**src/rtl/axis_skid_register_pkg.sv**
```systemverilog
// Shared constants for the AXIS skid register slice: state encoding and packed payload width.
package axis_skid_register_pkg;

    typedef logic [1:0] skid_state_t;

    localparam skid_state_t SKID_EMPTY = 2'd0;
    localparam skid_state_t SKID_BUSY  = 2'd1;
    localparam skid_state_t SKID_FULL  = 2'd2;

    // tdata + tkeep + tstrb + tid + tdest + tuser + tlast + twakeup
    function automatic int axis_payload_width(input int data_w, input int tid_w,
                                              input int dest_w, input int user_per_byte);
        return data_w + 2 * (data_w / 8) + tid_w + dest_w + user_per_byte * (data_w / 8) + 2;
    endfunction

endpackage

```
**src/rtl/axis_skid_register_if.sv**
```systemverilog
// AXI4-Stream bus bundle; master drives payload and tvalid, slave drives tready.
interface axis_skid_register_if #(
    parameter int DataWidth        = 32,
    parameter int TidWidth         = 8,
    parameter int DestWidth        = 8,
    parameter int UserWidthPerByte = 1
);
    localparam int KeepWidth = DataWidth / 8;
    localparam int UserWidth = UserWidthPerByte * DataWidth / 8;

    logic [DataWidth-1:0] tdata;
    logic [KeepWidth-1:0] tkeep;
    logic [KeepWidth-1:0] tstrb;
    logic                 tvalid;
    logic                 tready;
    logic                 tlast;
    logic [TidWidth-1:0]  tid;
    logic [DestWidth-1:0] tdest;
    logic [UserWidth-1:0] tuser;
    logic                 twakeup;

    modport master (
        output tdata, tkeep, tstrb, tvalid, tlast, tid, tdest, tuser, twakeup,
        input  tready
    );

    modport slave (
        input  tdata, tkeep, tstrb, tvalid, tlast, tid, tdest, tuser, twakeup,
        output tready
    );

endinterface

```
**src/rtl/axis_skid_register.sv**
```systemverilog
// Full-throughput AXIS register slice (main + skid entry); 1-cycle latency when empty.
// s_axis.tready is registered (low only when both entries are held), so no comb path crosses the slice.
module axis_skid_register
    import axis_skid_register_pkg::*;
#(
    parameter int DataWidth        = 32,
    parameter int TidWidth         = 8,
    parameter int DestWidth        = 8,
    parameter int UserWidthPerByte = 1,
    parameter bit RegEnable        = 1'b1
) (
    input  logic                 clk,
    input  logic                 rst,
    axis_skid_register_if.slave  s_axis,
    axis_skid_register_if.master m_axis
);

    localparam int PayloadWidth = axis_payload_width(DataWidth, TidWidth, DestWidth, UserWidthPerByte);

    logic [PayloadWidth-1:0] s_pay;
    logic [PayloadWidth-1:0] m_pay;

    assign s_pay = {s_axis.tdata, s_axis.tkeep, s_axis.tstrb, s_axis.tlast,
                    s_axis.tid, s_axis.tdest, s_axis.tuser, s_axis.twakeup};

    assign {m_axis.tdata, m_axis.tkeep, m_axis.tstrb, m_axis.tlast,
            m_axis.tid, m_axis.tdest, m_axis.tuser, m_axis.twakeup} = m_pay;

    if (RegEnable) begin : g_reg
        skid_state_t             state_q, state_d;
        logic [PayloadWidth-1:0] main_q, main_d;
        logic [PayloadWidth-1:0] skid_q, skid_d;
        logic                    s_rdy, m_vld;
        logic                    s_acc, m_take;

        assign s_acc  = s_axis.tvalid & s_rdy;
        assign m_take = m_vld & m_axis.tready;

        always_ff @(posedge clk) begin
            if (rst) begin
                state_q <= SKID_EMPTY;
                main_q  <= '0;
                skid_q  <= '0;
            end else begin
                state_q <= state_d;
                main_q  <= main_d;
                skid_q  <= skid_d;
            end
        end

        always_comb begin
            state_d = state_q;
            main_d  = main_q;
            skid_d  = skid_q;
            case (state_q)
                SKID_EMPTY: begin
                    if (s_acc) begin
                        main_d  = s_pay;
                        state_d = SKID_BUSY;
                    end
                end
                SKID_BUSY: begin
                    if (s_acc && m_take) begin
                        main_d = s_pay;
                    end else if (s_acc) begin
                        // Consumer stalled: park the new beat behind the one on the output.
                        skid_d  = s_pay;
                        state_d = SKID_FULL;
                    end else if (m_take) begin
                        state_d = SKID_EMPTY;
                    end
                end
                SKID_FULL: begin
                    if (m_take) begin
                        main_d  = skid_q;
                        state_d = SKID_BUSY;
                    end
                end
                default: state_d = SKID_EMPTY;
            endcase
        end

        // Ready comes from the state register only; rst forces it low while held.
        always_comb begin
            m_vld = (state_q != SKID_EMPTY);
            s_rdy = (state_q != SKID_FULL) && !rst;
        end

        assign m_pay         = main_q;
        assign m_axis.tvalid = m_vld;
        assign s_axis.tready = s_rdy;
    end else begin : g_wire
        logic unused_clk_rst;

        assign unused_clk_rst = clk ^ rst;
        assign m_pay          = s_pay;
        assign m_axis.tvalid  = s_axis.tvalid;
        assign s_axis.tready  = m_axis.tready;
    end

endmodule
```
**src/flat_wrapper.sv**
```systemverilog
// flat-port wrapper written by rule: the top's interface ports become plain ports
module axis_skid_register_flat import axis_skid_register_pkg::*;
#(
    parameter int DataWidth        = 32,
    parameter int TidWidth         = 8,
    parameter int DestWidth        = 8,
    parameter int UserWidthPerByte = 1,
    parameter bit RegEnable        = 1'b1
)
  (clk, rst, s_axis_tdata, s_axis_tkeep, s_axis_tstrb, s_axis_tvalid, s_axis_tlast, s_axis_tid, s_axis_tdest, s_axis_tuser, s_axis_twakeup, s_axis_tready, m_axis_tdata, m_axis_tkeep, m_axis_tstrb, m_axis_tvalid, m_axis_tlast, m_axis_tid, m_axis_tdest, m_axis_tuser, m_axis_twakeup, m_axis_tready);
  axis_skid_register_if #(.DataWidth(DataWidth), .TidWidth(TidWidth), .DestWidth(DestWidth), .UserWidthPerByte(UserWidthPerByte)) s_axis_i ();
  axis_skid_register_if #(.DataWidth(DataWidth), .TidWidth(TidWidth), .DestWidth(DestWidth), .UserWidthPerByte(UserWidthPerByte)) m_axis_i ();
  input  logic clk;
  input  logic rst;
  input wire logic [$bits(s_axis_i.tdata)-1:0] s_axis_tdata;
  input wire logic [$bits(s_axis_i.tkeep)-1:0] s_axis_tkeep;
  input wire logic [$bits(s_axis_i.tstrb)-1:0] s_axis_tstrb;
  input wire logic [$bits(s_axis_i.tvalid)-1:0] s_axis_tvalid;
  input wire logic [$bits(s_axis_i.tlast)-1:0] s_axis_tlast;
  input wire logic [$bits(s_axis_i.tid)-1:0] s_axis_tid;
  input wire logic [$bits(s_axis_i.tdest)-1:0] s_axis_tdest;
  input wire logic [$bits(s_axis_i.tuser)-1:0] s_axis_tuser;
  input wire logic [$bits(s_axis_i.twakeup)-1:0] s_axis_twakeup;
  output wire logic [$bits(s_axis_i.tready)-1:0] s_axis_tready;
  output wire logic [$bits(m_axis_i.tdata)-1:0] m_axis_tdata;
  output wire logic [$bits(m_axis_i.tkeep)-1:0] m_axis_tkeep;
  output wire logic [$bits(m_axis_i.tstrb)-1:0] m_axis_tstrb;
  output wire logic [$bits(m_axis_i.tvalid)-1:0] m_axis_tvalid;
  output wire logic [$bits(m_axis_i.tlast)-1:0] m_axis_tlast;
  output wire logic [$bits(m_axis_i.tid)-1:0] m_axis_tid;
  output wire logic [$bits(m_axis_i.tdest)-1:0] m_axis_tdest;
  output wire logic [$bits(m_axis_i.tuser)-1:0] m_axis_tuser;
  output wire logic [$bits(m_axis_i.twakeup)-1:0] m_axis_twakeup;
  input wire logic [$bits(m_axis_i.tready)-1:0] m_axis_tready;
  assign s_axis_i.tdata = s_axis_tdata;
  assign s_axis_i.tkeep = s_axis_tkeep;
  assign s_axis_i.tstrb = s_axis_tstrb;
  assign s_axis_i.tvalid = s_axis_tvalid;
  assign s_axis_i.tlast = s_axis_tlast;
  assign s_axis_i.tid = s_axis_tid;
  assign s_axis_i.tdest = s_axis_tdest;
  assign s_axis_i.tuser = s_axis_tuser;
  assign s_axis_i.twakeup = s_axis_twakeup;
  assign s_axis_tready = s_axis_i.tready;
  assign m_axis_tdata = m_axis_i.tdata;
  assign m_axis_tkeep = m_axis_i.tkeep;
  assign m_axis_tstrb = m_axis_i.tstrb;
  assign m_axis_tvalid = m_axis_i.tvalid;
  assign m_axis_tlast = m_axis_i.tlast;
  assign m_axis_tid = m_axis_i.tid;
  assign m_axis_tdest = m_axis_i.tdest;
  assign m_axis_tuser = m_axis_i.tuser;
  assign m_axis_twakeup = m_axis_i.twakeup;
  assign m_axis_i.tready = m_axis_tready;
  axis_skid_register #(.DataWidth(DataWidth), .TidWidth(TidWidth), .DestWidth(DestWidth), .UserWidthPerByte(UserWidthPerByte), .RegEnable(RegEnable)) u_core (.clk(clk), .rst(rst), .s_axis(s_axis_i), .m_axis(m_axis_i));
endmodule
```
**config.mk**
```make
export PLATFORM = ihp-sg13g2
export DESIGN_NAME = axis_skid_register_flat
export DESIGN_NICKNAME = d
export VERILOG_FILES = /design/src/rtl/axis_skid_register_pkg.sv /design/src/rtl/axis_skid_register_if.sv /design/src/rtl/axis_skid_register.sv /design/src/flat_wrapper.sv
export SDC_FILE = /design/constraint.sdc
export NUM_CORES = 1
export LEC_CHECK = 0
export BUFFER_PORTS_ARGS = -buffer_cell sg13g2_buf_2
export CAP_MARGIN = 20
export CORE_ASPECT_RATIO = 1.2
export CORE_MARGIN = 20
export CORE_UTILIZATION = 35
export CTS_BUF_LIST = sg13g2_buf_4 sg13g2_buf_8 sg13g2_buf_16
export CTS_CLUSTER_DIAMETER = 80
export CTS_CLUSTER_SIZE = 6
export DETAILED_ROUTE_END_ITERATION = 8
export PLACE_DENSITY = 0.64
export SLEW_MARGIN = 20
export SYNTH_ARGS = -nofsm -noshare
export SYNTH_HDL_FRONTEND = slang
export SYNTH_SLANG_ARGS = --single-unit
```
**constraint.sdc**
```tcl
create_clock -name clk -period 1.1 [get_ports clk]
set_input_delay 0.22 -clock clk [delete_from_list [all_inputs] [get_ports clk]]
set_output_delay 0.22 -clock clk [all_outputs]
set_load 0.02 [all_outputs]
```
==> impl_metrics.json, run 1 <==
{
  "ys_seq_area_share_pct": 51.47,
  "fp.dieW_um": 209.0,
  "grt_max_degree": 17,
  "worst_ep_arrival_time_ps": 1470,
  "wl_metal4_um": 456,
  "rsz0062_at_grt": "true",
  "clock_sinks": 126,
  "synth_warnings": 1,
  "postRouteAntennaNets": 0,
  "end_kind": "flop",
  "grtUsageTotal_pct": 7.058,
  "top_layer": "Metal5",
  "synth_cell_type_count": 19,
  "status": "finished with violations",
  "cp-start-kind": "flop",
  "fin_total_pwr_mw": 13.73,
  "cts_tree": "built",
  "worst_pin_slew_ps": 211.3,
  "numCtsBuffers": 49,
  "hold_ws_ps": 31.43,
  "fp.coreArea_um2": 33120,
  "period_minus_slack_ps": 1228,
  "maxCapViolations": 0,
  "ios": 130,
  "fmax_mhz": 814.1,
  "drive_above_1_share_pct": 31.09,
  "n_fill_cell": 1877,
  "drt-metal2-wl_um": 16060,
  "wl_metal3_um": 10470,
  "fin_crit_sh_pct": 111.7,
  "wl_per_cell_um": 24.57,
  "areaGrowthSynthToFinish_pct": 45.11,
  "vdd_drop_max_uv": 10240,
  "post-synth-top-count-cell": "dfrbpq_1",
  "nWellTaps": 0,
  "die_area_um2": 50740,
  "path_max_fanout": 7,
  "total_leakage_power_nw": 1120,
  "final-max-slew-violation-count": 0,
  "detail_route.wirelength_um": 27020,
  "skew_ps": 9.486,
  "drt_iter0_drc": 230,
  "grt_overflow": 0,
  "slew_headroom_pct": 91.57,
  "setup_viol": 113,
  "synth_top_area_share_pct": 51.47,
  "synthTopCellsByCount": "126 x dfrbpq_1, 125 x nand2_1, 66 x nand2b_1",
  "hold_viol": 0,
  "cts_root_buf": "buf_8",
  "min_path_type": "in2reg",
  "ys_ff_latch": 126,
  "p_per_area_nw_per_um2": 789.1,
  "via_per_inst": 5.320,
  "ys.flop_type": "dfrbpq_1",
  "htreeDepth": 5,
  "syn_area_per_cell_um2": 16.73,
  "dp_hpwl_um": 20250,
  "place_ws_ps": -57.84,
  "synth_area_leaders": "dfrbpq_1 51%, nand2_1 7.6%, a221oi_1 7.5%",
  "rows": 52,
  "failed_checks": "max-fanout violations, negative setup slack",
  "worst_slack_ps": -128.4,
  "clk_path_buf_depth": 3,
  "route.detailed.drc": 0,
  "clk-insertion-delay-late_ps": 370,
  "clk_pin_slew_ps": 20,
  "io_buffers": 129,
  "synth_cells": 717,
  "antenna_found_initial": 0,
  "grt_pass1_wl_um": 40850,
  "critical_path_required_ps": 1340,
  "grt_pass1_vias": 6093,
  "drv_fanout": 1,
  "yosys.area.top_type": "dfrbpq_1",
  "n_antenna_cell": 0,
  "die_y_um": 242.8,
  "fin_nets": 1166,
  "setup.worst_path.class": "reg2reg",
  "place_congestion": 0.5265,
  "syn_area_um2": 11990,
  "start_util_pct": 36.22,
  "dr.pass1.iters": 4,
  "dr_total_vias": 5852
}
-- report_power, final --
| part | switching, mW | internal [mW] | total [mW] |
|---|---|---|---|
| logic | 0.598 | 0.556 | 1.15 |
| registers | 0.0616 | 6.47 | 6.54 |
| clock network | 1.73 | 4.31 | 6.04 |
| total | 2.39 | 11.3 | 13.7 |
-- sequential cells by signal (all words and copies together) (netlist names) --
signal                count
u_core.g_reg.main_q      62
u_core.g_reg.state_q      2
u_core.g_reg.skid_q      62
-- worst max-delay path: stages (launching register included) --
cell and delay (ps):
dfrbpq_2 180, buf_1 80, buf_8 90, nand2b_2 130, nor3_2 140, buf_2 130, buf_16 90, buf_8 70
buf_16 60, nand2_2 50, a21oi_2 70
-- worst paths after layout --
check	from	endpoint	slack, ps	cells past startpoint
setup / recovery	u_core.g_reg.state_q[1]	u_core.g_reg.skid_q[40]	-130	10
hold / removal	s_axis_tdata[9]	u_core.g_reg.skid_q[39]	30	3
setup reg to reg	u_core.g_reg.state_q[1]	u_core.g_reg.skid_q[40]	-130	10
hold reg to reg	u_core.g_reg.skid_q[18]	u_core.g_reg.skid_q[18]	290	2
-- through the flow --
stage          cells  instance area [µm²]  util [%]  TNS, ps
3_5_place_dp    1029                14660     44.26    -1946
6_report        1100                17400     52.55    -3768
3_3_place_gp    1029                14660     44.26    -1083
2_1_floorplan    842                12900         -        0
4_1_cts         1090                16490     49.79    -4378
5_1_grt         1100                17400     52.55   -12590
-- placed cells by master (no fill, tap or decap), types with 3 or more instances in the layout --
cell type      count
buf_1             46
dfrbpq_1         124
nand2b_1          65
nand2_2           22
nand2_1          103
buf_16            32
a21oi_1           44
tiehi            126
and2_1            62
buf_8             75
buf_4             18
dlygate4sd3_1      5
nor3_2            15
a221oi_1          62
buf_2            153
nand3b_1           3
nor2_1            62
a21oi_2           21
nor3_1            50
-- repair_timing --
action                                  4_1_cts  5_1_grt
setup buffers                                11        6
pin swaps                                    47       50
gates resized for setup                      33      101
endpoints found under the setup margin       65      126
endpoints found under the hold margin         0        5
hold buffers                                  0        5
-- routing by layer --
metal,up-vias,global-route usage [%]
Metal5,-,0
Metal4,4,0
Metal3,79,10.11
Metal2,2574,19.27
Metal1,3195,-
-- logic make-up after synthesis --
| logic type | Yosys count | share of synthesized area [%] |
|---|---|---|
| AO/OA/AOI/OAI | 128 | 12.50 |
| flip-flops | 126 | 51.47 |
| other | 1 | 0.06051 |
| AND/OR/NAND/NOR | 389 | 27.31 |
| buffers and inverters | 73 | 8.669 |
-- final cells by class --
class / instances / area, µm² / area share [%]
Clock buffer: 49 / 1504 / 8.643
Clock inverter: 2 / 10.89 / 0.06255
Multi-Input combinational cell: 517 / 5017 / 28.83
Sequential cell: 126 / 6176 / 35.49
Tie cell: 126 / 914.5 / 5.254
Timing Repair Buffer: 280 / 3781 / 21.73
Note: power is estimated with default switching activity, not from simulation.
==> run 2, diff against run 1 <==
--- a/config.mk
+++ b/config.mk
@@ -21 +21,2 @@
 export SYNTH_SLANG_ARGS = --single-unit
+export TNS_END_PERCENT = 5
==> constraint.sdc (replaced) <==
create_clock -name clk -period 1.1 [get_ports clk]
set_input_delay 0.11 -clock clk [delete_from_list [all_inputs] [get_ports clk]]
set_output_delay 0.11 -clock clk [all_outputs]
set_load 0.02 [all_outputs]
==> run 2 against run 1 <==
- the run still ends with max-fanout violations, negative setup slack unresolved
- fmax increased by 11%
- core utilization fell by 0.59 points
- combinational power is essentially flat
- clock-buffer cell count unchanged
- global-route usage is 0.16 points higher
- critical endpoint is now u_core.g_reg.main_q[32]
==> impl_metrics.json, run 2 (same netlist as run 1, synthesis figures left out) <==
{
  "slew_headroom_pct": 91.51,
  "dr_total_vias": 5997,
  "fin_crit_sh_pct": 100.6,
  "clk_pin_slew_ps": 20,
  "finalCoreUtilization_pct": 51.96,
  "drive_above_1_share_pct": 23.84,
  "io_buffers": 129,
  "via_per_inst": 5.238,
  "ios": 130,
  "cp-start-kind": "flop",
  "vdd_drop_max_uv": 7577,
  "setup.worst_path.class": "reg2reg",
  "rows": 52,
  "hold-path-endpoint": "u_core.g_reg.state_q[0]",
  "n_antenna_cell": 0,
  "drt_iter0_drc": 344,
  "areaGrowthSynthToFinish_pct": 43.48,
  "route.detailed.drc": 0,
  "worst_ep_arrival_time_ps": 1340,
  "worst_slack_ps": -6.431,
  "nWellTaps": 0,
  "whs_path_depth": 4,
  "grtUsageTotal_pct": 7.220,
  "clk_path_buf_depth": 3,
  "min-delay-start": "s_axis_tvalid",
  "dr.pass1.iters": 4,
  "detail_route.wirelength_um": 26790,
  "path_max_fanout": 8,
  "status": "finished with violations",
  "final_cell_mix": "159 x buf_2, 126 x tiehi, 125 x nand2_1",
  "layout_commonest_cell": "buf_2",
  "timing.rr.end": "u_core.g_reg.main_q[32]",
  "clock_sinks": 126,
  "setup_viol": 2,
  "hold_viol": 0,
  "postRouteAntennaNets": 0,
  "numCtsBuffers": 49,
  "period_minus_slack_ps": 1106,
  "end_kind": "flop",
  "r2r_slack_ps": -6,
  "die_y_um": 242.8,
  "maxCapViolations": 0,
  "drv_fanout": 1,
  "reg_top3": "u_core.g_reg.main_q x62, u_core.g_reg.skid_q x62, u_core.g_reg.state_q x2",
  "startpoint": "u_core.g_reg.state_q[1]",
  "reg2regPathDepth": 8,
  "path_depth": 8,
  "fin_nets": 1211,
  "failed_checks": "max-fanout violations, negative setup slack",
  "final_area_um2": 17210,
  "grt_pass1_vias": 6354,
  "p_per_area_nw_per_um2": 797.7,
  "multi_input_area_um2": 4821,
  "rsz0062_at_grt": "true",
  "regArea_um2": 6176,
  "wl_per_cell_um": 23.40,
  "fp.coreArea_um2": 33120,
  "dp_hpwl_um": 20090,
  "cp.buffers_inverters": 4,
  "fp.dieW_um": 209.0,
  "n_fill_cell": 1895,
  "clk-insertion-delay-late_ps": 370,
  "timing.rr.start": "u_core.g_reg.state_q[1]",
  "crit_path_max_incr_delay_ps": 200,
  "min_path_type": "in2reg",
  "crit_family": "buffers and inverters",
  "place_congestion": 0.5223,
  "worst_pin_slew_ps": 213.0,
  "htreeDepth": 5,
  "cp_slowest_cell": "dfrbpq_2",
  "cts_tree": "built",
  "grt_overflow": 0,
  "die_area_um2": 50740,
  "start_util_pct": 36.22,
  "antenna_found_initial": 0,
  "cp_cell_sequence": "buf_8, nand3b_1, buf_4, buf_2, buf_1, nand2b_1, nor2_1, nor3_1",
  "dpl_cell_area_um2": 14290,
  "critical_path_required_ps": 1330,
  "cts_root_buf": "buf_8",
  "final-max-slew-violation-count": 0,
  "total_leakage_power_nw": 1123,
  "skew_ps": 12.06,
  "place_ws_ps": -29.79,
  "fmax_mhz": 903.8,
  "grt_max_degree": 17,
  "grt_pass1_wl_um": 41890,
  "fin_total_pwr_mw": 13.73
}
## run 2: changes by cell type in the layout (fill, tap and decap cells not counted), sizes merged
cell         before  now
dlygate4sd3       5   63
buf             324  311
## run 2: worst max-delay path by stage
| stage | to |
|---|---|
| 6_report | u_core.g_reg.main_q[32] |
| 5_1_grt | u_core.g_reg.main_q[32] |
| 4_1_cts | u_core.g_reg.skid_q[3] |
| 3_5_place_dp | u_core.g_reg.main_q[6] |
| 3_3_place_gp | u_core.g_reg.main_q[43] |
| 2_1_floorplan | u_core.g_reg.main_q[10] |
## run 2: layout make-up
class / count / share of cell area (%)
clock buffer: 49 / 8.741
clock inverter: 2 / 0.06326
multi-input combinational: 517 / 28.02
sequential: 126 / 35.89
tie: 126 / 5.314
timing repair buffer: 325 / 21.97
## run 2: per-layer routing
layer | part of all wire, % | track usage (%) | vias to the layer above | routed length, µm
Metal5 | 0 | 0 | - | 0
Metal1 | - | - | 3286 | -
Metal4 | 1.8 | 0.008854 | 0 | 484
Metal3 | 40 | 10.38 | 88 | 10700
Metal2 | 58 | 19.66 | 2623 | 15600
## run 2: tightest hold or removal path: cells and delay by family
kind | cells | cell delay (ps)
AO/OA/AOI/OAI | 2 | 130
AND/OR/NAND/NOR | 1 | 50
buffers and inverters | 1 | 70
## run 2: what timing repair did
item	in CTS	in global routing
resized for setup	13	33
pin swaps	3	18
setup buffers	4	6
endpoints found under the hold margin	106	0
gates cloned	0	0
hold buffers	63	0
endpoints found under the setup margin	48	118
## run 2: power by group
part | total, mW | internal (mW) | switching (mW)
Combinational | 1.13 | 0.554 | 0.578
Sequential | 6.54 | 6.47 | 0.0632
Clock | 6.06 | 4.31 | 1.75
## run 2: stage by stage
stage               setup TNS, ps  hold slack (ps)  instances
floorplan                       0            168.7        842
global placement           -62.64            281.4       1021
detailed placement         -352.1            287.2       1021
CTS                        -38.77            9.530       1139
global route               -668.3            12.72       1145
finish                     -6.763            25.49       1145
==> run 3, diff against run 2 <==
CORE_MARGIN = 35   (was 20)
==> run 3 against run 2 <==
- the run still ends with max-fanout violations, negative setup slack unresolved
- non-clock buffer count increased by 13
- critical endpoint is now u_core.g_reg.main_q[9]
- critical path type unchanged
- largest power group unchanged
- clock power about the same
- sequential cell count unchanged
==> impl_metrics.json, run 3 (same netlist as run 1, synthesis figures left out) <==
{
  "status": "finished with violations",
  "failed_checks": "max-fanout violations, negative setup slack",
  "dr_total_vias": 6203,
  "skew_ps": 6.170,
  "reg_top3": "u_core.g_reg.main_q x62, u_core.g_reg.skid_q x62, u_core.g_reg.state_q x2",
  "rows": 52,
  "die_y_um": 272.8,
  "setup.worst_path.class": "reg2reg",
  "reg2regPathDepth": 8,
  "ios": 130,
  "clk_path_buf_depth": 3,
  "place_congestion": 0.5142,
  "grtUsageTotal_pct": 6.025,
  "end_kind": "flop",
  "fp.coreArea_um2": 33120,
  "vdd_drop_max_uv": 8057,
  "clock_sinks": 126,
  "io_buffers": 129,
  "setup_viol": 1,
  "dp.cells": 1023,
  "rsz0062_at_grt": "true",
  "total_leakage_power_nw": 1100,
  "dr.pass1.iters": 4,
  "clk-insertion-delay-late_ps": 370,
  "clk_pin_slew_ps": 20,
  "wl_per_cell_um": 26.00,
  "drt_iter0_drc": 298,
  "fmax_mhz": 899.6,
  "worst_pin_slew_ps": 206.5,
  "finalNonFillerCells": 1158,
  "numCtsBuffers": 49,
  "cp-start-kind": "flop",
  "fin_total_pwr_mw": 13.82,
  "grt_overflow": 0,
  "grt_max_degree": 17,
  "die_area_um2": 65190,
  "grt_pass1_wl_um": 44860,
  "nWellTaps": 0,
  "drive_above_1_share_pct": 25.73,
  "worst_ep_arrival_time_ps": 1360,
  "start_util_pct": 36.22,
  "maxCapViolations": 0,
  "via_per_inst": 5.357,
  "grt_pass1_vias": 6448,
  "antenna_found_initial": 0,
  "postRouteAntennaNets": 0,
  "critical_path_required_ps": 1340,
  "n_antenna_cell": 0,
  "dp_hpwl_um": 22790,
  "layout_commonest_cell": "buf_2",
  "hold_viol": 0,
  "fin_crit_sh_pct": 101.1,
  "areaGrowthSynthToFinish_pct": 47.02,
  "detail_route.wirelength_um": 30110,
  "fp.dieW_um": 239.0,
  "worst_slack_ps": -11.67,
  "n_fill_cell": 1879,
  "final_cell_mix": "158 x buf_2, 126 x tiehi, 124 x dfrbpq_1",
  "fin_nets": 1224,
  "cts_root_buf": "buf_8",
  "period_minus_slack_ps": 1112,
  "final-max-slew-violation-count": 0,
  "regArea_um2": 6176,
  "multi_input_area_um2": 4872,
  "slew_headroom_pct": 91.77,
  "min_path_type": "in2reg",
  "path_max_fanout": 8,
  "cts_tree": "built",
  "route.detailed.drc": 0,
  "drv_fanout": 1,
  "htreeDepth": 5,
  "p_per_area_nw_per_um2": 783.6,
  "finalCoreUtilization_pct": 53.24,
  "whs_path_depth": 4
}
-- run 3: worst max-delay path, stage by stage, from the launching register on --
cell and delay (ps):
dfrbpq_2 200, buf_2 90, nand3b_1 100, buf_2 100, buf_8 80, buf_8 80, buf_8 80, a221oi_1 210
nor3_2 60
-- run 3: final timing paths --
check | start | end | slack, ps
worst max register to register | u_core.g_reg.state_q[1] | u_core.g_reg.main_q[9] | -10
worst max-delay path | u_core.g_reg.state_q[1] | u_core.g_reg.main_q[9] | -10
worst min-delay path | s_axis_tvalid | u_core.g_reg.state_q[0] | 30
worst min register to register | u_core.g_reg.skid_q[34] | u_core.g_reg.skid_q[34] | 290
-- run 3: through the flow --
step                hold slack [ps]  setup TNS [ps]  worst slack (ps)  instance area (µm²)
floorplan                     168.7               0             151.8                12900
global placement              284.3           -1433            -75.93                14420
detailed placement            284.8           -2616            -168.3                14430
CTS                           10.12          -18.80            -8.156                17180
global route                  6.952           -5284            -111.7                17630
finish                        25.73          -11.67            -11.67                17630
-- run 3: timing repair --
item / in CTS / in global routing
setup buffers: 13 / 10
hold buffers: 63 / 0
endpoints found under the hold margin: 104 / 0
endpoints found under the setup margin: 77 / 115
pin swaps: 10 / 37
gates resized for setup: 23 / 61
-- run 3: area by class of cell --
cell class	instances	area share, %
flip-flops and latches	126	35.03
multi-input cells	517	27.63
repair buffers	338	23.56
clock buffers	49	8.531
tie cells	126	5.186
clock inverters	2	0.06174
-- run 3: power by group --
group	total [mW]	internal [mW]	switching (mW)
sequential	6.54	6.47	0.0631
clock	6.07	4.31	1.76
combinational	1.21	0.597	0.609
total	13.8	11.4	2.44
-- run 3: metal layers --
metal / track usage (%) / routed length (µm)
Metal3: 8.629 / 11750
Metal5: 0 / 0
Metal2: 16.33 / 17760
Metal4: 0.02666 / 593
